--- src/rtl/alu_arbiter_if.sv ---
// Handshake bundle between two ALU requesters, the shared response
// consumer and the alu_arbiter. The arbiter connects through the slave
// modport. The requesters and the consumer use the master modport.
interface alu_arbiter_if;
    logic        req0_valid;
    logic        req0_ready;
    logic [31:0] req0_a;
    logic [31:0] req0_b;
    logic [3:0]  req0_ctrl;

    logic        req1_valid;
    logic        req1_ready;
    logic [31:0] req1_a;
    logic [31:0] req1_b;
    logic [3:0]  req1_ctrl;

    logic        rsp_valid;
    logic        rsp_ready;
    logic        rsp_id;
    logic [31:0] rsp_result;
    logic        rsp_zero;

    modport slave (
        input  req0_valid, req0_a, req0_b, req0_ctrl,
        output req0_ready,
        input  req1_valid, req1_a, req1_b, req1_ctrl,
        output req1_ready,
        output rsp_valid, rsp_id, rsp_result, rsp_zero,
        input  rsp_ready
    );

    modport master (
        output req0_valid, req0_a, req0_b, req0_ctrl,
        input  req0_ready,
        output req1_valid, req1_a, req1_b, req1_ctrl,
        input  req1_ready,
        input  rsp_valid, rsp_id, rsp_result, rsp_zero,
        output rsp_ready
    );
endinterface

--- src/rtl/alu_arbiter.sv ---
// Round-robin arbiter in front of a single 32-bit integer ALU.
// Port 0 is the execute stage and port 1 is the address/branch unit.
// Only one operation is in flight at a time, and each operation passes
// through IDLE -> EXEC -> RESP.

// Combinational 32-bit integer ALU.
module alu_core (
    input  logic [31:0] a,
    input  logic [31:0] b,
    input  logic [3:0]  ctrl,
    output logic [31:0] result
);
    // Decode the control code. Any undefined code yields zero.
    always_comb begin
        result = 32'd0;
        case (ctrl)
            4'b0000: result = a + b;
            4'b0001: result = a - b;
            4'b0010: result = a & b;
            4'b0011: result = a | b;
            4'b0100: result = ~(a | b);
            4'b1000: result = {31'd0, (a < b)};
            default: result = 32'd0;
        endcase
    end
endmodule

module alu_arbiter #(
    parameter logic RR_INIT = 1'b0
) (
    input  logic           clk,
    input  logic           reset,
    alu_arbiter_if.slave   bus,
    output logic           busy
);
    localparam logic [1:0] IDLE = 2'd0;
    localparam logic [1:0] EXEC = 2'd1;
    localparam logic [1:0] RESP = 2'd2;

    logic [1:0]  state_reg;
    logic [1:0]  state_next;
    logic        prio_reg;
    logic        prio_next;

    logic [31:0] op_a_reg;
    logic [31:0] op_b_reg;
    logic [3:0]  op_ctrl_reg;
    logic        op_id_reg;

    logic [31:0] rsp_result_reg;
    logic        rsp_zero_reg;
    logic        rsp_id_reg;

    logic [1:0]  req_valid;
    logic [1:0]  req_ready;
    logic        grant_any;
    logic        grant_id;
    logic [31:0] alu_out;

    assign req_valid = {bus.req1_valid, bus.req0_valid};

    // Grant only in IDLE and outside reset. On contention the priority
    // holder wins. Otherwise the single active requester wins.
    always_comb begin
        grant_any = (state_reg == IDLE) && !reset && (|req_valid);
        grant_id  = (&req_valid) ? prio_reg : req_valid[1];
    end

    // Per-port ready is the grant decoded against the port index.
    generate
        for (genvar gi = 0; gi < 2; gi++) begin : g_ready
            assign req_ready[gi] = grant_any && (grant_id == 1'(gi));
        end
    endgenerate

    assign bus.req0_ready = req_ready[0];
    assign bus.req1_ready = req_ready[1];

    // Next-state logic and the round-robin pointer. The pointer moves
    // only when a grant resolves real contention. A lone requester
    // leaves the pointer unchanged.
    always_comb begin
        state_next = state_reg;
        prio_next  = prio_reg;
        case (state_reg)
            IDLE: begin
                if (grant_any) begin
                    state_next = EXEC;
                    if (&req_valid) begin
                        prio_next = ~grant_id;
                    end
                end
            end
            EXEC:    state_next = RESP;
            RESP:    if (bus.rsp_ready) state_next = IDLE;
            default: state_next = IDLE;
        endcase
    end

    // State, pointer and operand capture. The operands are latched on the
    // request handshake.
    always_ff @(posedge clk) begin
        if (reset) begin
            state_reg   <= IDLE;
            prio_reg    <= RR_INIT;
            op_a_reg    <= 32'd0;
            op_b_reg    <= 32'd0;
            op_ctrl_reg <= 4'd0;
            op_id_reg   <= 1'b0;
        end else begin
            state_reg <= state_next;
            prio_reg  <= prio_next;
            if (grant_any) begin
                op_a_reg    <= grant_id ? bus.req1_a    : bus.req0_a;
                op_b_reg    <= grant_id ? bus.req1_b    : bus.req0_b;
                op_ctrl_reg <= grant_id ? bus.req1_ctrl : bus.req0_ctrl;
                op_id_reg   <= grant_id;
            end
        end
    end

    // The ALU sees only the operand registers, so no output depends
    // combinationally on the request operands.
    alu_core u_alu (
        .a      (op_a_reg),
        .b      (op_b_reg),
        .ctrl   (op_ctrl_reg),
        .result (alu_out)
    );

    // Capture the ALU result at the end of EXEC. The captured value holds
    // through RESP until the consumer takes it.
    always_ff @(posedge clk) begin
        if (reset) begin
            rsp_result_reg <= 32'd0;
            rsp_zero_reg   <= 1'b0;
            rsp_id_reg     <= 1'b0;
        end else if (state_reg == EXEC) begin
            rsp_result_reg <= alu_out;
            rsp_zero_reg   <= (alu_out == 32'd0);
            rsp_id_reg     <= op_id_reg;
        end
    end

    assign bus.rsp_valid  = (state_reg == RESP);
    assign bus.rsp_id     = rsp_id_reg;
    assign bus.rsp_result = rsp_result_reg;
    assign bus.rsp_zero   = rsp_zero_reg;
    assign busy           = (state_reg != IDLE);
endmodule

--- src/flat_wrapper.sv ---
// flat-port wrapper written by rule: the top's interface ports become plain ports
module alu_arbiter_flat 
#(
    parameter logic RR_INIT = 1'b0
)
  (clk, reset, busy, bus_req0_valid, bus_req0_a, bus_req0_b, bus_req0_ctrl, bus_req0_ready, bus_req1_valid, bus_req1_a, bus_req1_b, bus_req1_ctrl, bus_req1_ready, bus_rsp_valid, bus_rsp_id, bus_rsp_result, bus_rsp_zero, bus_rsp_ready);
  alu_arbiter_if bus_i ();
  input  logic clk;
  input  logic reset;
  output logic busy;
  input wire logic [$bits(bus_i.req0_valid)-1:0] bus_req0_valid;
  input wire logic [$bits(bus_i.req0_a)-1:0] bus_req0_a;
  input wire logic [$bits(bus_i.req0_b)-1:0] bus_req0_b;
  input wire logic [$bits(bus_i.req0_ctrl)-1:0] bus_req0_ctrl;
  output wire logic [$bits(bus_i.req0_ready)-1:0] bus_req0_ready;
  input wire logic [$bits(bus_i.req1_valid)-1:0] bus_req1_valid;
  input wire logic [$bits(bus_i.req1_a)-1:0] bus_req1_a;
  input wire logic [$bits(bus_i.req1_b)-1:0] bus_req1_b;
  input wire logic [$bits(bus_i.req1_ctrl)-1:0] bus_req1_ctrl;
  output wire logic [$bits(bus_i.req1_ready)-1:0] bus_req1_ready;
  output wire logic [$bits(bus_i.rsp_valid)-1:0] bus_rsp_valid;
  output wire logic [$bits(bus_i.rsp_id)-1:0] bus_rsp_id;
  output wire logic [$bits(bus_i.rsp_result)-1:0] bus_rsp_result;
  output wire logic [$bits(bus_i.rsp_zero)-1:0] bus_rsp_zero;
  input wire logic [$bits(bus_i.rsp_ready)-1:0] bus_rsp_ready;
  assign bus_i.req0_valid = bus_req0_valid;
  assign bus_i.req0_a = bus_req0_a;
  assign bus_i.req0_b = bus_req0_b;
  assign bus_i.req0_ctrl = bus_req0_ctrl;
  assign bus_req0_ready = bus_i.req0_ready;
  assign bus_i.req1_valid = bus_req1_valid;
  assign bus_i.req1_a = bus_req1_a;
  assign bus_i.req1_b = bus_req1_b;
  assign bus_i.req1_ctrl = bus_req1_ctrl;
  assign bus_req1_ready = bus_i.req1_ready;
  assign bus_rsp_valid = bus_i.rsp_valid;
  assign bus_rsp_id = bus_i.rsp_id;
  assign bus_rsp_result = bus_i.rsp_result;
  assign bus_rsp_zero = bus_i.rsp_zero;
  assign bus_i.rsp_ready = bus_rsp_ready;
  alu_arbiter #(.RR_INIT(RR_INIT)) u_core (.clk(clk), .reset(reset), .bus(bus_i), .busy(busy));
endmodule
--- config.mk ---
export PLATFORM = ihp-sg13g2
export DESIGN_NAME = alu_arbiter_flat
export DESIGN_NICKNAME = d
export VERILOG_FILES = /design/src/rtl/alu_arbiter_if.sv /design/src/rtl/alu_arbiter.sv /design/src/flat_wrapper.sv
export SDC_FILE = /design/constraint.sdc
export NUM_CORES = 1
export LEC_CHECK = 0
export BUFFER_PORTS_ARGS = -buffer_cell sg13g2_buf_2
export CAP_MARGIN = 20
export CORE_MARGIN = 20
export CORE_UTILIZATION = 53
export CTS_CLUSTER_DIAMETER = 40
export DETAILED_ROUTE_END_ITERATION = 8
export GPL_TIMING_DRIVEN = 0
export PLACE_DENSITY = 0.75
export SYNTH_ARGS = -nofsm -noshare
export SYNTH_HDL_FRONTEND = slang
export SYNTH_SLANG_ARGS = --single-unit
export TNS_END_PERCENT = 100
--- constraint.sdc ---
create_clock -name clk -period 4.87 [get_ports clk]
set_clock_uncertainty 0.1 [all_clocks]
set_input_delay 0.487 -clock clk [delete_from_list [all_inputs] [get_ports clk]]
set_output_delay 0.487 -clock clk [all_outputs]
set_load 0.01 [all_outputs]
--- ihp-sg13g2_excerpts/config.mk ---
# From ihp-sg13g2/config.mk (excerpt)
# The design's config.mk overrides what is set with ?=.
export DONT_USE_CELLS += \
sg13g2_lgcp_1 \
sg13g2_sighold \
sg13g2_slgcp_1 \
sg13g2_dfrbp_2
export CORE_MARGIN ?= 17.5
export PLACE_DENSITY ?= 0.65
export MIN_ROUTING_LAYER    ?= Metal2
export MAX_ROUTING_LAYER    ?= Metal5
--- ihp-sg13g2_excerpts/tech.lef ---
# From ihp-sg13g2/lef/sg13g2_tech.lef (excerpt)
LAYER Metal1
  TYPE ROUTING ;
  DIRECTION HORIZONTAL ;
  PITCH 0.42 ;
  WIDTH 0.16 ;
END Metal1
LAYER Metal2
  TYPE ROUTING ;
  DIRECTION VERTICAL ;
  PITCH 0.48 ;
  WIDTH 0.20 ;
END Metal2
LAYER Metal3
  TYPE ROUTING ;
  DIRECTION HORIZONTAL ;
  PITCH 0.42 ;
  WIDTH 0.20 ;
END Metal3
LAYER Metal4
  TYPE ROUTING ;
  DIRECTION VERTICAL ;
  PITCH 0.48 ;
  WIDTH 0.20 ;
END Metal4
LAYER Metal5
  TYPE ROUTING ;
  DIRECTION HORIZONTAL ;
  PITCH 0.42 ;
  WIDTH 0.20 ;
END Metal5
# From ihp-sg13g2/lef/sg13g2_stdcell.lef (excerpt)
SITE CoreSite
  CLASS CORE ;
  SIZE 0.48 BY 3.78 ;
END CoreSite
--- ihp-sg13g2_excerpts/setRC.tcl ---
# From ihp-sg13g2/setRC.tcl (excerpt)
# Resistance in kohm and capacitance in pF, per um of wire. Final timing uses extracted values instead.
set_layer_rc -layer Metal2 -resistance 2.53519E-03 -capacitance 1.69121E-04
set_layer_rc -layer Metal3 -resistance 1.54329E-03 -capacitance 1.82832E-04
set_layer_rc -layer Metal4 -resistance 6.31424E-04 -capacitance 1.66454E-04
set_layer_rc -layer Metal5 -resistance 6.84051E-04 -capacitance 8.57431E-05
set_wire_rc -signal -resistance 2.07259E-03 -capacitance 1.73072E-04
set_wire_rc -clock -resistance 2.48603E-03 -capacitance 1.44812E-04
--- ihp-sg13g2_excerpts/cells.lib ---
/* Parts of the Liberty data used for synthesis and timing (excerpt, values as in the source).
   Cells: for some kinds of gate, the type with the most total area after synthesis of the first
   run. It also covers part of the worst setup path after layout of the first run. Some of that
   path's arcs have their delay table, in full. Other cells, attributes and tables are omitted. */
/* ihp-sg13g2/lib/sg13g2_stdcell_typ_1p20V_25C.lib */
library (sg13g2_stdcell_typ_1p20V_25C) {
  delay_model : table_lookup;
  capacitive_load_unit (1,pf);
  leakage_power_unit : "1pW";
  time_unit : "1ns";
  voltage_unit : "1V";
  nom_temperature : 25;
  nom_voltage : 1.2;
  operating_conditions (sg13g2_stdcell_typ_1p20V_25C) {
    process : 1;
    temperature : 25;
    voltage : 1.2;
  }
  lu_table_template (TIMING_DELAY_7x7ds1) {
    variable_1 : input_net_transition;
    variable_2 : total_output_net_capacitance;
  }
  cell (sg13g2_dfrbpq_1) {
    area : 48.9888;
    cell_leakage_power : 510.516;
    pin (Q) {
      direction : "output";
      function : "IQ";
    }
    pin (CLK) {
      direction : "input";
      capacitance : 0.00276968;
    }
    pin (D) {
      direction : "input";
      capacitance : 0.00141962;
    }
    pin (RESET_B) {
      direction : "input";
      capacitance : 0.00508666;
    }
    ff (IQ,IQN) {
      clear : "RESET_B'";
      clocked_on : "CLK";
      next_state : "D";
    }
  }
  cell (sg13g2_mux2_1) {
    area : 18.144;
    cell_leakage_power : 246.339;
    pin (X) {
      direction : "output";
      function : "(!S*A0)+(S*A1)";
    }
    pin (A0) {
      direction : "input";
      capacitance : 0.00278055;
    }
    pin (A1) {
      direction : "input";
      capacitance : 0.00288461;
    }
    pin (S) {
      direction : "input";
      capacitance : 0.00505031;
    }
  }
  cell (sg13g2_nand2_1) {
    area : 7.2576;
    cell_leakage_power : 81.2456;
    pin (Y) {
      direction : "output";
      function : "!(A*B)";
    }
    pin (A) {
      direction : "input";
      capacitance : 0.00288593;
    }
    pin (B) {
      direction : "input";
      capacitance : 0.00297812;
    }
  }
  cell (sg13g2_nor2_1) {
    area : 7.2576;
    cell_leakage_power : 82.9235;
    pin (Y) {
      direction : "output";
      function : "!(A+B)";
    }
    pin (A) {
      direction : "input";
      capacitance : 0.00304068;
    }
    pin (B) {
      direction : "input";
      capacitance : 0.00291906;
    }
  }
  cell (sg13g2_nor4_1) {
    area : 10.8864;
    pin (Y) {
      direction : "output";
      function : "!(A+B+C+D)";
      timing () {
        related_pin : "C";
        timing_sense : negative_unate;
        timing_type : combinational;
        cell_rise (TIMING_DELAY_7x7ds1) {
          index_1 ("0.0186, 0.0966, 0.174, 0.3294, 0.6408, 1.263, 2.5074");
          index_2 ("0.001, 0.0234, 0.039, 0.0648, 0.108, 0.18, 0.3");
          values ( \
            "0.0976314, 0.364548, 0.54786, 0.850522, 1.35733, 2.20188, 3.60953", \
            "0.121566, 0.390387, 0.574334, 0.877756, 1.38513, 2.22972, 3.63807", \
            "0.138547, 0.414868, 0.598958, 0.902999, 1.41077, 2.25563, 3.66303", \
            "0.163263, 0.464243, 0.65016, 0.954189, 1.46602, 2.3075, 3.71508", \
            "0.196513, 0.553397, 0.750414, 1.06015, 1.56927, 2.41505, 3.82401", \
            "0.248166, 0.692321, 0.918785, 1.25439, 1.78005, 2.62844, 4.03674", \
            "0.331906, 0.897811, 1.17703, 1.5711, 2.1554, 3.04668, 4.46944" \
          );
        }
      }
    }
    pin (A) {
      direction : "input";
      capacitance : 0.00298675;
    }
    pin (B) {
      direction : "input";
      capacitance : 0.003003;
    }
    pin (C) {
      direction : "input";
      capacitance : 0.00297233;
    }
    pin (D) {
      direction : "input";
      capacitance : 0.00283259;
    }
  }
  cell (sg13g2_o21ai_1) {
    area : 9.072;
    cell_leakage_power : 126.64;
    pin (Y) {
      direction : "output";
      function : "!((A1+A2)*B1)";
      timing () {
        related_pin : "A2";
        timing_sense : negative_unate;
        timing_type : combinational;
        cell_fall (TIMING_DELAY_7x7ds1) {
          index_1 ("0.0186, 0.0966, 0.174, 0.3294, 0.6408, 1.263, 2.5074");
          index_2 ("0.001, 0.0234, 0.039, 0.0648, 0.108, 0.18, 0.3");
          values ( \
            "0.0393224, 0.133673, 0.19786, 0.304057, 0.481726, 0.777599, 1.27088", \
            "0.0625656, 0.168741, 0.233757, 0.340186, 0.518086, 0.81456, 1.30742", \
            "0.0752713, 0.197652, 0.26575, 0.373535, 0.551716, 0.848064, 1.34173", \
            "0.0903018, 0.244209, 0.320506, 0.435625, 0.617644, 0.914489, 1.40805", \
            "0.105905, 0.314431, 0.408094, 0.540585, 0.739224, 1.04678, 1.54334", \
            "0.119384, 0.412472, 0.536391, 0.703169, 0.938571, 1.28172, 1.80436", \
            "0.127418, 0.532428, 0.707497, 0.935265, 1.23622, 1.65535, 2.25106" \
          );
        }
      }
    }
    pin (A1) {
      direction : "input";
      capacitance : 0.00337155;
    }
    pin (A2) {
      direction : "input";
      capacitance : 0.0033406;
    }
    pin (B1) {
      direction : "input";
      capacitance : 0.00320963;
    }
  }
}
==> Cells and area after synthesis of the first run, for the excerpt's cell types <==
{ "synth_cells_by_type": {"columns": ["lib_cell", "n", "total_area_um2"], "rows": [
  ["dfrbpq_1", 106, 5192.8],
  ["nor2_1", 259, 1879.7],
  ["mux2_1", 79, 1433.4],
  ["o21ai_1", 123, 1115.9],
  ["nand2_1", 110, 798.3],
  ["nor4_1", 7, 76.2],
  ["types not in the excerpt (33)", 753, 7853.4],
  ["all cells", 1437, 18349.7]
]} }

==> Cell delays on the worst setup path of the routed design of the first run <==
Loads are pin plus wire capacitance. Wire resistance can move a delay away from a plain table lookup.
{ "layout_path_start": {"kind": "reg2reg", "launch_clk_at_ns": 0.3041} }
{ "layout_path_arcs": {"columns": ["lib_cell", "pins", "edges", "input_wire_delay_ns", "input_slew_ns", "load_pF", "cell_delay_ns", "t_out_ns"], "rows": [
  ["dfrbpq_1", "CLK -> Q", "rise -> rise", 0.0000, 0.0312, 0.0178, 0.2114, 0.5155],
  ["buf_16", "A -> X", "rise -> rise", 0.0001, 0.0802, 0.0187, 0.0892, 0.6048],
  ["buf_1", "A -> X", "rise -> rise", 0.0000, 0.0216, 0.0388, 0.1592, 0.7640],
  ["xnor2_1", "A -> Y", "rise -> rise", 0.0011, 0.1634, 0.0392, 0.3342, 1.0993],
  ["nand3_1", "A -> Y", "rise -> fall", 0.0004, 0.3461, 0.0154, 0.2423, 1.3420],
  ["a221oi_1", "C1 -> Y", "fall -> rise", 0.0002, 0.1994, 0.0286, 0.3405, 1.6828],
  ["or2_1", "A -> X", "rise -> rise", 0.0006, 0.4084, 0.0034, 0.1716, 1.8550],
  ["buf_1", "A -> X", "rise -> rise", 0.0000, 0.0374, 0.0179, 0.1072, 1.9622],
  ["o21ai_1", "A2 -> Y", "rise -> fall", 0.0001, 0.0804, 0.0144, 0.1195, 2.0818],
  ["nand3_1", "B -> Y", "fall -> rise", 0.0002, 0.1254, 0.0060, 0.0820, 2.1641],
  ["mux2_1", "S -> X", "rise -> fall", 0.0000, 0.0597, 0.0044, 0.1664, 2.3305],
  ["a221oi_1", "A2 -> Y", "fall -> rise", 0.0000, 0.0390, 0.0182, 0.2799, 2.6104],
  ["nand3b_1", "B -> Y", "rise -> fall", 0.0003, 0.2832, 0.0063, 0.1570, 2.7677],
  ["nor4_1", "C -> Y", "fall -> rise", 0.0001, 0.1066, 0.0041, 0.1608, 2.9286],
  ["nand4_1", "C -> Y", "rise -> fall", 0.0000, 0.1494, 0.0101, 0.1932, 3.1218],
  ["nor3_1", "A -> Y", "fall -> rise", 0.0002, 0.1796, 0.0130, 0.2295, 3.3514],
  ["nand4_1", "D -> Y", "rise -> fall", 0.0002, 0.1988, 0.0085, 0.1938, 3.5455],
  ["o21ai_1", "A1 -> Y", "fall -> rise", 0.0001, 0.1457, 0.0030, 0.1221, 3.6677]
]} }
{ "layout_capture": {"t_arrival_ns": 3.6678, "required_ns": 4.9410, "path_slack_ns": 1.2733} }

==> out/qor.tcl, run 1 <==
set qor(fraction_of_final_layout_cells_sized_beyond_drive_strength_1_pct) 14.2
set qor(coreArea_um2) 33700
set qor(detailroute.via_count) 11500
set qor(maxCapViolations) 0
set qor(worst_hold_path.num_cells) 2
set qor(seq_area_um2) 5190
set qor(pwr_density_cell_nw_per_um2) 150
set qor(drt-pass1-iter-count) 4
set qor(yosys_warnings) 1
set qor(fill_cells) 1860
set qor(critical-path-max-stage-delay_ns) 0.34
set qor(numCtsBuffers) 17
set qor(initial_core_util_pct) 54.4
set qor(worst_slew_pin_slew_ns) 0.651
set qor(final_antenna_net_count) 0
set qor(launch_point_of_the_worst_hold_path) {u_core.bus.rsp_result[2]}
set qor(finalCriticalPeriod_ns) 3.60
set qor(clk-insertion-delay-late_ns) 0.31
set qor(cts_resized) 0
set qor(number_of_antenna_repair_diodes) 0
set qor(path_buf_inv) 3
set qor(post-synth-top-area-cell) {dfrbpq_1}
set qor(first_pass_grt_wire_length_um) 80000
set qor(routed_via_density) 6.27
set qor(final_min_period_over_clock_period_pct) 73.9
set qor(cts.htree.levels) 4
set qor(multi_input_gate_area_um2) 11300
set qor(layout-area-overhead-vs-synth_pct) 20.9
set qor(drc) 0
set qor(finalHoldViolations) 0
set qor(io_buffer_count) 177
set qor(violated_checks) {fanout limit}
set qor(pre_cts_ws_ns) 1.47
set qor(core.rowCount) 48
set qor(place_area_um2) 21400
set qor(die_width_um) 226
set qor(worstReg2RegStart) {u_core.op_a_reg[10]}
set qor(grt_max_degree) 17
set qor(leakagePower_nw) 834
set qor(post_syn_area_um2) 18400
set qor(routabilityCongestion) 0.551
set qor(timing.setup.critical_path_class) {flop to flop}
set qor(cp-startpoint) {u_core.op_a_reg[10]}
set qor(post_drt_wl_per_cell_um) 29.2
set qor(total_power_mw) 3.32
set qor(drv_fanout) 1
set qor(die_height_um) 226
set qor(min-delay-path-class) {flop to flop}
set qor(critical_path_cell_count) 17
set qor(clockRootBuffer) {buf_8}
set qor(initial_antenna_violation_count) 0
set qor(number_of_synthesized_register_bits) 106
set qor(synthTopCellsByArea) {dfrbpq_1, nor2_1, mux2_1, o21ai_1, nor3_1}
set qor(capture_point_of_the_worst_reg_to_reg_path) {u_core.bus.rsp_zero}
set qor(final_worst_path_setup_slack_ns) 1.27
set qor(post_synth_num_cell_types) 39
set qor(cts.sink_count) 106
set qor(crit_chain) {buf_16 -> buf_1 -> xnor2_1 -> nand3_1 -> a221oi_1 -> or2_1 -> buf_1 -> o21ai_1 -> nand3_1 -> mux2_1 -> a221oi_1 -> nand3b_1 -> nor4_1 -> nand4_1 -> nor3_1 -> nand4_1 -> o21ai_1}
set qor(avgSynthCellArea_um2) 12.8
set qor(clock.fmax_ghz) 0.278
set qor(floorplan.tapcells) 0
set qor(finalWirelength_um) 53600
set qor(worst-endpoint-arrival_ns) 3.67
set qor(synth_seq_area_share_pct) 28.3
set qor(finalSetupViolCount) 0
set qor(worst_hold_path.endpoint) {u_core.bus.rsp_result[2]}
set qor(worst_case_register_to_register_setup_slack_ns) 1.27
set qor(grt_pass1_vias) 11300
set qor(timing.critical_path.required_ns) 4.94
set qor(dr.first_iter.drc_count) 824
set qor(hold_slack_ns) 0.197
set qor(place_hpwl_um) 44200
set qor(setup.worst_path.start_class) {flop}
set qor(outcome) {finished with violations}
set qor(crit_path_top_delay_cell) {a221oi_1}
set qor(cts.clk_slew.worst_paths_ns) 0.03
set qor(count_of_buffers_added_by_post_cts_timing_repair_for_setup) 0
set qor(critPathCaptureType) {flop}
set qor(max-vdd-ir-drop_mv) 3.72
set qor(yosysTopAreaCellShare_pct) 28.3
set qor(num_io_pins) 179
set qor(rsz0062_at_grt) {no}
set qor(synth_flop_cell) {dfrbpq_1}
set qor(dieArea_um2) 51100
set qor(timing.slew.headroom_pct) 74.1
set qor(nets_final) 1973
set qor(tritoncts) {built}
set qor(clk_path_buf_depth) 2
set qor(final_area_um2) 22200
set qor(postCtsHoldBufs) 0
set qor(timing.critical_path.fanout_max) 8
set qor(finalMaxSlewViolations) 0
set qor(grt_usage_pct) 13.7
set qor(fin_tns_setup_ns) 0
set qor(cpLargestDelayFamily) {simple AND/OR/NAND/NOR gates}
set qor(grt.overflow.total) 0
set qor(synth_instances) 1437
set qor(reg2regPathDepth) 17
==> logic make-up after synthesis <==
kind of cell	count (synthesis)	share of synthesized area, %
buffers and inverters	189	10.1
AO/OA/AOI/OAI	308	17.3
flip-flops	106	28.3
XOR/XNOR	45	3.56
multiplexers	79	7.81
other	1	0.0396
AND/OR/NAND/NOR	709	32.9
==> metal layers <==
metal   track usage, %  wire (um)  up-vias
Metal1               -          -     5700
Metal2            31.7      24100     5214
Metal3            23.0      24900      567
Metal4            1.06       4300       32
Metal5          0.0338        309        -
==> worst max path at each step <==
| stage | endpoint | slack (ns) |
|---|---|---|
| after floorplan | u_core.bus.rsp_zero | 2.30 |
| after global placement | u_core.bus.rsp_zero | 1.66 |
| final | u_core.bus.rsp_zero | 1.27 |
| after CTS | u_core.bus.rsp_zero | 1.44 |
| after detailed placement | u_core.bus.rsp_zero | 1.47 |
| after global routing | u_core.bus.rsp_zero | 1.15 |
==> cell usage after synthesis, types with 2 or more instances <==
cell type / instances
and2_1: 26
xor2_1: 20
nor3_1: 109
a21o_2: 2
or2_1: 18
mux2_1: 79
buf_2: 13
or2_2: 2
inv_1: 44
nand2_1: 110
a21o_1: 25
nor2b_1: 38
nor4_1: 7
dfrbpq_1: 106
o21ai_1: 123
nor2_1: 259
nand2b_1: 40
nor2b_2: 3
inv_2: 2
or3_1: 7
nand3b_1: 9
buf_1: 96
a221oi_1: 38
nand4_1: 25
or4_1: 3
a22oi_1: 30
xnor2_1: 25
and3_1: 9
buf_8: 29
nor4_2: 4
nand3_1: 33
buf_4: 4
a21oi_1: 86
and4_1: 5
a21oi_2: 4
==> layout by cell type (no fill, tap or decap), types with 3 or more instances in the layout <==
| cell type | n |
|---|---|
| nor2_1 | 259 |
| buf_1 | 190 |
| buf_2 | 190 |
| o21ai_1 | 123 |
| nand2_1 | 110 |
| nor3_1 | 109 |
| dfrbpq_1 | 106 |
| tiehi | 106 |
| a21oi_1 | 86 |
| mux2_1 | 79 |
| inv_1 | 50 |
| nand2b_1 | 40 |
| nor2b_1 | 38 |
| a221oi_1 | 38 |
| nand3_1 | 33 |
| buf_8 | 30 |
| a22oi_1 | 30 |
| and2_1 | 26 |
| a21o_1 | 25 |
| xnor2_1 | 25 |
| nand4_1 | 25 |
| xor2_1 | 20 |
| or2_1 | 18 |
| buf_16 | 17 |
| nand3b_1 | 9 |
| and3_1 | 9 |
| or3_1 | 7 |
| nor4_1 | 7 |
| and4_1 | 5 |
| a21oi_2 | 4 |
| nor4_2 | 4 |
| buf_4 | 4 |
| nor2b_2 | 3 |
| or4_1 | 3 |
==> report_power, final <==
| group | internal (mW) | switching, mW | total (mW) |
|---|---|---|---|
| Combinational | 0.494 | 0.730 | 1.22 |
| Clock | 0.496 | 0.270 | 0.767 |
| Sequential | 1.30 | 0.0294 | 1.33 |
| Total | 2.29 | 1.03 | 3.32 |
==> worst register-to-register path, delay by kind of cell (launching register included) <==
family                    cells  stage delay, ns
and+or+nand+nor               8            1.42
buffers and inverters         3            0.36
xor gates and xnor gates      1            0.34
DFF                           1            0.21
AOI/OAI and AO/OA             4            0.86
muxes                         1            0.17
==> per-stage QoR <==
stage | util (%) | std cells
after floorplan | - | 1542
after global placement | 61.5 | 1719
after detailed placement | 63.5 | 1812
after CTS | 65.8 | 1835
after global routing | 65.8 | 1836
final | 65.8 | 1836
==> final cells by class <==
cell class              instances  share of cell area [%]
tie cells                     106                    3.47
multi-input cells            1141                    50.9
repair buffers                271                    10.3
clock inverters                 6                   0.147
flip-flops and latches        106                    23.4
inverters                      46                    1.15
clock buffers                  17                    3.38
plain buffers                 143                    7.22
Power figures use the tool's default switching activity.
==> inputs of run 2 (changes only) <==
Clock period 4.87 ns to 3.45 ns, I/O delays scaled along.
==> out/qor.tcl, run 2 (same netlist as run 1, synthesis figures left out) <==
set qor(fin_tns_setup_ns) 0 ;# unchanged
set qor(final_area_um2) 22300 ;# was 22200 um^2
set qor(dr.first_iter.drc_count) 816 ;# was 824
set qor(clockRootBuffer) {buf_8} ;# unchanged
set qor(min-delay-path-class) {primary input to flop} ;# was flop to flop
set qor(clk_path_buf_depth) 2 ;# unchanged
set qor(violated_checks) {fanout limit} ;# unchanged
set qor(worst_slew_pin_slew_ns) 0.667 ;# was 0.651 ns
set qor(outcome) {finished with violations} ;# unchanged
set qor(cp_common_cell) {a221oi_1}
set qor(maxCapViolations) 0 ;# unchanged
set qor(cts.clk_slew.worst_paths_ns) 0.03 ;# about the same
set qor(pre_cts_ws_ns) 0.0468 ;# was 1.47 ns
set qor(finalMaxSlewViolations) 0 ;# unchanged
set qor(layout-area-overhead-vs-synth_pct) 21.6 ;# was 20.9%
set qor(critical-path-max-stage-delay_ns) 0.25 ;# was 0.34 ns
set qor(path_buf_inv) 3 ;# unchanged
set qor(clock.fmax_ghz) 0.302 ;# was 0.278 GHz
set qor(final_antenna_net_count) 0 ;# unchanged
set qor(drv_fanout) 1 ;# unchanged
set qor(core.rowCount) 48 ;# unchanged
set qor(final_common_cell) {nor2_1} ;# unchanged
set qor(die_width_um) 226 ;# unchanged
set qor(grt_pass1_vias) 11300 ;# unchanged
set qor(num_io_pins) 179 ;# unchanged
set qor(detailroute.via_count) 11600 ;# was 11500
set qor(place_hpwl_um) 44200 ;# unchanged
set qor(finalHoldViolations) 0 ;# unchanged
set qor(leakagePower_nw) 828 ;# was 834 nW
set qor(final_worst_path_setup_slack_ns) 0.139 ;# was 1.27 ns
set qor(timing.critical_path.required_ns) 3.52 ;# was 4.94 ns
set qor(drt-pass1-iter-count) 5 ;# was 4
set qor(clk-insertion-delay-late_ns) 0.31 ;# about the same
set qor(cpLargestDelayFamily) {simple AND/OR/NAND/NOR gates} ;# unchanged
set qor(number_of_antenna_repair_diodes) 0 ;# unchanged
set qor(final_min_period_over_clock_period_pct) 96.0 ;# was 73.9%
set qor(mostFrequentLayoutCells) {nor2_1, buf_1, buf_2, o21ai_1, nand2_1} ;# unchanged
set qor(timing.setup.critical_path_class) {flop to flop} ;# unchanged
set qor(nets_final) 1988 ;# was 1973
set qor(drc) 0 ;# unchanged
set qor(pwr_density_cell_nw_per_um2) 211 ;# was 150 nW/um^2
set qor(crit_path_top_delay_cell) {xnor2_1} ;# was a221oi_1
set qor(finalWirelength_um) 53900 ;# was 53600 um
set qor(die_height_um) 226 ;# unchanged
set qor(tritoncts) {built} ;# unchanged
set qor(place_area_um2) 21400 ;# unchanged
set qor(cts.htree.levels) 4 ;# unchanged
set qor(cts.sink_count) 106 ;# unchanged
set qor(grt.overflow.total) 0 ;# unchanged
set qor(worst-endpoint-arrival_ns) 3.38 ;# was 3.67 ns
set qor(grt_usage_pct) 13.7 ;# unchanged
set qor(numCtsBuffers) 17 ;# unchanged
set qor(first_pass_grt_wire_length_um) 80000 ;# unchanged
set qor(floorplan.tapcells) 0 ;# unchanged
set qor(coreArea_um2) 33700 ;# unchanged
set qor(max-vdd-ir-drop_mv) 5.22 ;# was 3.72 mV
set qor(grt_max_degree) 17 ;# unchanged
set qor(fraction_of_final_layout_cells_sized_beyond_drive_strength_1_pct) 14.4 ;# was 14.2%
set qor(finalSetupViolCount) 0 ;# unchanged
set qor(setup.worst_path.start_class) {flop} ;# unchanged
set qor(initial_antenna_violation_count) 0 ;# unchanged
set qor(timing.slew.headroom_pct) 73.4 ;# was 74.1%
set qor(total_power_mw) 4.71 ;# was 3.32 mW
set qor(crit_chain) {buf_16 -> buf_1 -> xnor2_1 -> nand3_1 -> or3_1 -> a21o_1 -> buf_2 -> a221oi_1 -> or4_1 -> nand3_1 -> a221oi_1 -> nor2b_1 -> or2_1 -> mux2_1 -> a221oi_1 -> nand4_1 -> o21ai_1} ;# was buf_16 -> buf_1 -> xnor2_1 -> nand3_1 -> a221oi_1 -> or2_1 -> buf_1 -> o21ai_1 -> nand3_1 -> mux2_1 -> a221oi_1 -> nand3b_1 -> nor4_1 -> nand4_1 -> nor3_1 -> nand4_1 -> o21ai_1
set qor(post_drt_wl_per_cell_um) 29.1 ;# was 29.2 um
set qor(finalCriticalPeriod_ns) 3.31 ;# was 3.60 ns
set qor(dieArea_um2) 51100 ;# unchanged
set qor(timing.critical_path.fanout_max) 8 ;# unchanged
set qor(routabilityCongestion) 0.551 ;# unchanged
set qor(critPathCaptureType) {flop} ;# unchanged
set qor(initial_core_util_pct) 54.4 ;# unchanged
set qor(routed_via_density) 6.27 ;# about the same
set qor(final_core_util_pct) 66.2 ;# was 65.8%
set qor(io_buffer_count) 177 ;# unchanged
==> run 2: worst min-delay path: stages <==
cell      delay [ns]
buf_2           0.05
nand2b_1        0.09
a21oi_1         0.07
==> run 2: final cells by class <==
| cell class | count | area (um^2) |
|---|---|---|
| inverters | 46 | 254 |
| fillers | 1850 | 11400 |
| clock buffers | 17 | 749 |
| multi-input cells | 1141 | 11300 |
| tie cells | 106 | 769 |
| repair buffers | 286 | 2410 |
| plain buffers | 143 | 1600 |
| flip-flops and latches | 106 | 5190 |
| clock inverters | 6 | 32.7 |
==> run 2: final timing paths <==
kind / startpoint / to / slack [ns] / cells past startpoint
setup / recovery: u_core.op_a_reg[10] / u_core.bus.rsp_zero / 0.14 / 17
hold / removal: bus_rsp_ready / u_core.state_reg[1] / 0.19 / 3
setup reg to reg: u_core.op_a_reg[10] / u_core.bus.rsp_zero / 0.14 / 17
hold reg to reg: u_core.bus.rsp_result[2] / u_core.bus.rsp_result[2] / 0.20 / 2
==> run 2: where the power goes <==
group          switching (mW)  total, mW  internal, mW
Sequential             0.0417       1.87          1.83
Combinational            1.04       1.75         0.710
Clock                   0.381       1.08         0.700
==> run 2: timing repair <==
action	4_1_cts	5_1_grt
setup endpoints to repair	0	2
gates resized for setup	0	3
setup buffers	0	15
hold buffers	0	0
==> run 2: layer usage <==
metal | wire, um | track usage, % | vias up
Metal4 | 4540 | 1.06 | 21
Metal1 | - | - | 5735
Metal2 | 24200 | 31.7 | 5222
Metal3 | 25000 | 23.0 | 637
Metal5 | 165 | 0.0338 | -
==> run 2: metrics by stage <==
stage / hold slack, ns / cells
global route: 0.170 / 1851
floorplan: 0.174 / 1542
detailed placement: 0.188 / 1812
finish: 0.186 / 1851
CTS: 0.165 / 1835
global placement: 0.189 / 1719
==> inputs of run 3 (changes only) <==
Settings changed: CORE_MARGIN 20 to default.
==> out/qor.tcl, run 3 (same netlist as run 1, synthesis figures left out) <==
set qor(detailroute.via_count) 11800 ;# was 11600
set qor(crit_path_top_delay_cell) {nor4_2} ;# was xnor2_1
set qor(finalMaxSlewViolations) 0 ;# unchanged
set qor(metal3_usage_pct) 24.2 ;# was 23.0%
set qor(first_pass_grt_wire_length_um) 80200 ;# was 80000 um
set qor(nets_final) 1991 ;# was 1988
set qor(share_comb_of_total_power_pct) 37.2 ;# about the same
set qor(numCtsBuffers) 17 ;# unchanged
set qor(initial_core_util_pct) 54.4 ;# unchanged
set qor(cts.sink_count) 106 ;# unchanged
set qor(clockRootBuffer) {buf_8} ;# unchanged
set qor(die_width_um) 221 ;# was 226 um
set qor(grt.overflow.total) 0 ;# unchanged
set qor(cpLargestDelayFamily) {simple AND/OR/NAND/NOR gates} ;# unchanged
set qor(setup.worst_path.start_class) {flop} ;# unchanged
set qor(finalSetupViolCount) 0 ;# unchanged
set qor(initial_antenna_violation_count) 0 ;# unchanged
set qor(mostFrequentLayoutCells) {nor2_1, buf_1, buf_2, o21ai_1, nand2_1} ;# unchanged
set qor(hold_slack_ns) 0.182 ;# was 0.186 ns
set qor(core.rowCount) 48 ;# unchanged
set qor(power.switching_fraction_pct) 31.4 ;# was 31.1%
set qor(drt-pass1-iter-count) 5 ;# unchanged
set qor(dieArea_um2) 48900 ;# was 51100 um^2
set qor(grt_usage_pct) 14.4 ;# was 13.7%
set qor(worst_slew_pin_slew_ns) 0.603 ;# was 0.667 ns
set qor(routed_via_density) 6.34 ;# was 6.27
set qor(leakagePower_nw) 831 ;# was 828 nW
set qor(die_height_um) 221 ;# was 226 um
set qor(critical-path-max-stage-delay_ns) 0.26 ;# was 0.25 ns
set qor(finalHoldViolations) 0 ;# unchanged
set qor(part_of_the_total_power_dissipated_in_the_clock_network_pct) 23.2 ;# was 23.0%
set qor(globalRoute.busiestLayer) {Metal2} ;# unchanged
set qor(layout-area-overhead-vs-synth_pct) 21.8 ;# was 21.6%
set qor(critPathCaptureType) {flop} ;# unchanged
set qor(dr.first_iter.drc_count) 882 ;# was 816
set qor(clk_path_buf_depth) 2 ;# unchanged
set qor(maxCapViolations) 0 ;# unchanged
set qor(final_antenna_net_count) 0 ;# unchanged
set qor(pwr_density_cell_nw_per_um2) 212 ;# was 211 nW/um^2
set qor(groute.layer.metal4.usage_pct) 1.06 ;# about the same
set qor(drv_fanout) 1 ;# unchanged
set qor(numPlacedInstances) 1812 ;# unchanged
set qor(seqPwrFrac_pct) 39.6 ;# was 39.8%
set qor(final_area_um2) 22400 ;# was 22300 um^2
set qor(grt_util_metal2_pct) 33.2 ;# was 31.7%
set qor(cell_internal_pwr_mw) 3.25 ;# was 3.24 mW
set qor(final_min_period_over_clock_period_pct) 96.7 ;# was 96.0%
set qor(tritoncts) {built} ;# unchanged
set qor(drc) 0 ;# unchanged
set qor(fill_cells) 1823 ;# was 1850
set qor(num_io_pins) 179 ;# unchanged
set qor(fraction_of_final_layout_cells_sized_beyond_drive_strength_1_pct) 14.3 ;# was 14.4%
set qor(place_hpwl_um) 44400 ;# was 44200 um
set qor(cts.htree.levels) 4 ;# unchanged
set qor(max-vdd-ir-drop_mv) 7.09 ;# was 5.22 mV
set qor(path_buf_inv) 4 ;# was 3
set qor(netSwitchingPower_mw) 1.48 ;# was 1.46 mW
set qor(clock.fmax_ghz) 0.300 ;# was 0.302 GHz
set qor(number_of_antenna_repair_diodes) 0 ;# unchanged
set qor(io_buffer_count) 177 ;# unchanged
set qor(finalCriticalPeriod_ns) 3.34 ;# was 3.31 ns
set qor(worst-endpoint-arrival_ns) 3.41 ;# was 3.38 ns
set qor(crit_chain) {buf_16 -> buf_1 -> xnor2_1 -> buf_1 -> nor4_2 -> a221oi_1 -> nor4_2 -> nand4_1 -> and3_1 -> or3_1 -> buf_4 -> a21o_2 -> a221oi_1 -> a21oi_2 -> mux2_1 -> a221oi_1 -> nand4_1 -> o21ai_1} ;# was buf_16 -> buf_1 -> xnor2_1 -> nand3_1 -> or3_1 -> a21o_1 -> buf_2 -> a221oi_1 -> or4_1 -> nand3_1 -> a221oi_1 -> nor2b_1 -> or2_1 -> mux2_1 -> a221oi_1 -> nand4_1 -> o21ai_1
set qor(postCtsHoldBufs) 0 ;# unchanged
set qor(timing.critical_path.required_ns) 3.52 ;# about the same
set qor(grt_pass1_vias) 11600 ;# was 11300
set qor(final_common_cell) {nor2_1} ;# unchanged
set qor(clk-insertion-delay-late_ns) 0.30 ;# was 0.31 ns
set qor(outcome) {finished with violations} ;# unchanged
set qor(finalWirelength_um) 53900 ;# about the same
set qor(timing.slew.headroom_pct) 76.0 ;# was 73.4%
set qor(grt_max_degree) 17 ;# unchanged
set qor(post_drt_wl_per_cell_um) 29.1 ;# about the same
set qor(timing.setup.critical_path_class) {flop to flop} ;# unchanged
set qor(timing.critical_path.fanout_max) 8 ;# unchanged
set qor(routabilityCongestion) 0.552 ;# was 0.551
set qor(min-delay-path-class) {primary input to flop} ;# unchanged
set qor(cp_common_cell) {a221oi_1} ;# unchanged
set qor(floorplan.tapcells) 0 ;# unchanged
set qor(place_area_um2) 21400 ;# unchanged
set qor(violated_checks) {fanout limit} ;# unchanged
set qor(post_layout_nonfiller_instances) 1854 ;# was 1851
set qor(cts.clk_slew.worst_paths_ns) 0.03 ;# about the same
set qor(coreArea_um2) 33700 ;# unchanged
run 3: cell type report:
type,instances,area [um^2],area share [%]
multi-input cells,1141,11300,50.6
flip-flops and latches,106,5190,23.2
repair buffers,289,2440,10.9
plain buffers,143,1600,7.17
tie cells,106,769,3.44
clock buffers,17,749,3.35
inverters,46,254,1.14
clock inverters,6,32.7,0.146
run 3: power by group through the flow:
stage               clock (mW)  combinational, mW  sequential [mW]
floorplan                    0               1.16             1.89
global placement             0               1.57             1.88
detailed placement           0               1.68             1.89
CTS                       1.11               1.69             1.87
global route              1.15               1.90             1.88
finish                    1.10               1.76             1.87
run 3: worst reg2reg max path, stage delays in order (launching register included):
cell      delay [ns]
dfrbpq_1        0.21
buf_16          0.09
buf_1           0.16
xnor2_1         0.18
buf_1           0.13
nor4_2          0.19
a221oi_1        0.11
nor4_2          0.27
nand4_1         0.23
and3_1          0.15
or3_1           0.15
buf_4           0.09
a21o_2          0.16
a221oi_1        0.23
a21oi_2         0.08
mux2_1          0.14
a221oi_1        0.20
nand4_1         0.21
o21ai_1         0.13
run 3: stage by stage:
| stage | power [mW] | setup slack, ns | utilization [%] | setup TNS (ns) |
|---|---|---|---|---|
| floorplan | 3.05 | 0.880 | - | 0 |
| global placement | 3.46 | 0.238 | 61.5 | 0 |
| detailed placement | 3.57 | 0.0616 | 63.5 | 0 |
| CTS | 4.67 | 0.0310 | 65.8 | 0 |
| global route | 4.93 | -0.0785 | 66.3 | -0.0785 |
| finish | 4.73 | 0.114 | 66.3 | 0 |
run 3: what timing repair did:
| action | in CTS | in global routing |
|---|---|---|
| endpoints found under the hold margin | 0 | 0 |
| setup buffers | 0 | 18 |
| setup endpoints to repair | 0 | 4 |
| gates resized for setup | 0 | 3 |
run 3: final timing paths:
check,slack (ns),to,depth (start not counted),startpoint
setup / recovery,0.11,u_core.bus.rsp_zero,18,u_core.op_a_reg[10]
hold / removal,0.18,u_core.state_reg[1],3,bus_rsp_ready
setup reg to reg,0.11,u_core.bus.rsp_zero,18,u_core.op_a_reg[10]
hold reg to reg,0.20,u_core.bus.rsp_zero,2,u_core.bus.rsp_zero
run 3: per-layer routing:
layer	share of wire, %	wire [um]	vias up
Metal5	0.59	317	-
Metal4	8.3	4460	29
Metal3	46	24700	636
Metal2	45	24400	5350
Metal1	-	-	5742
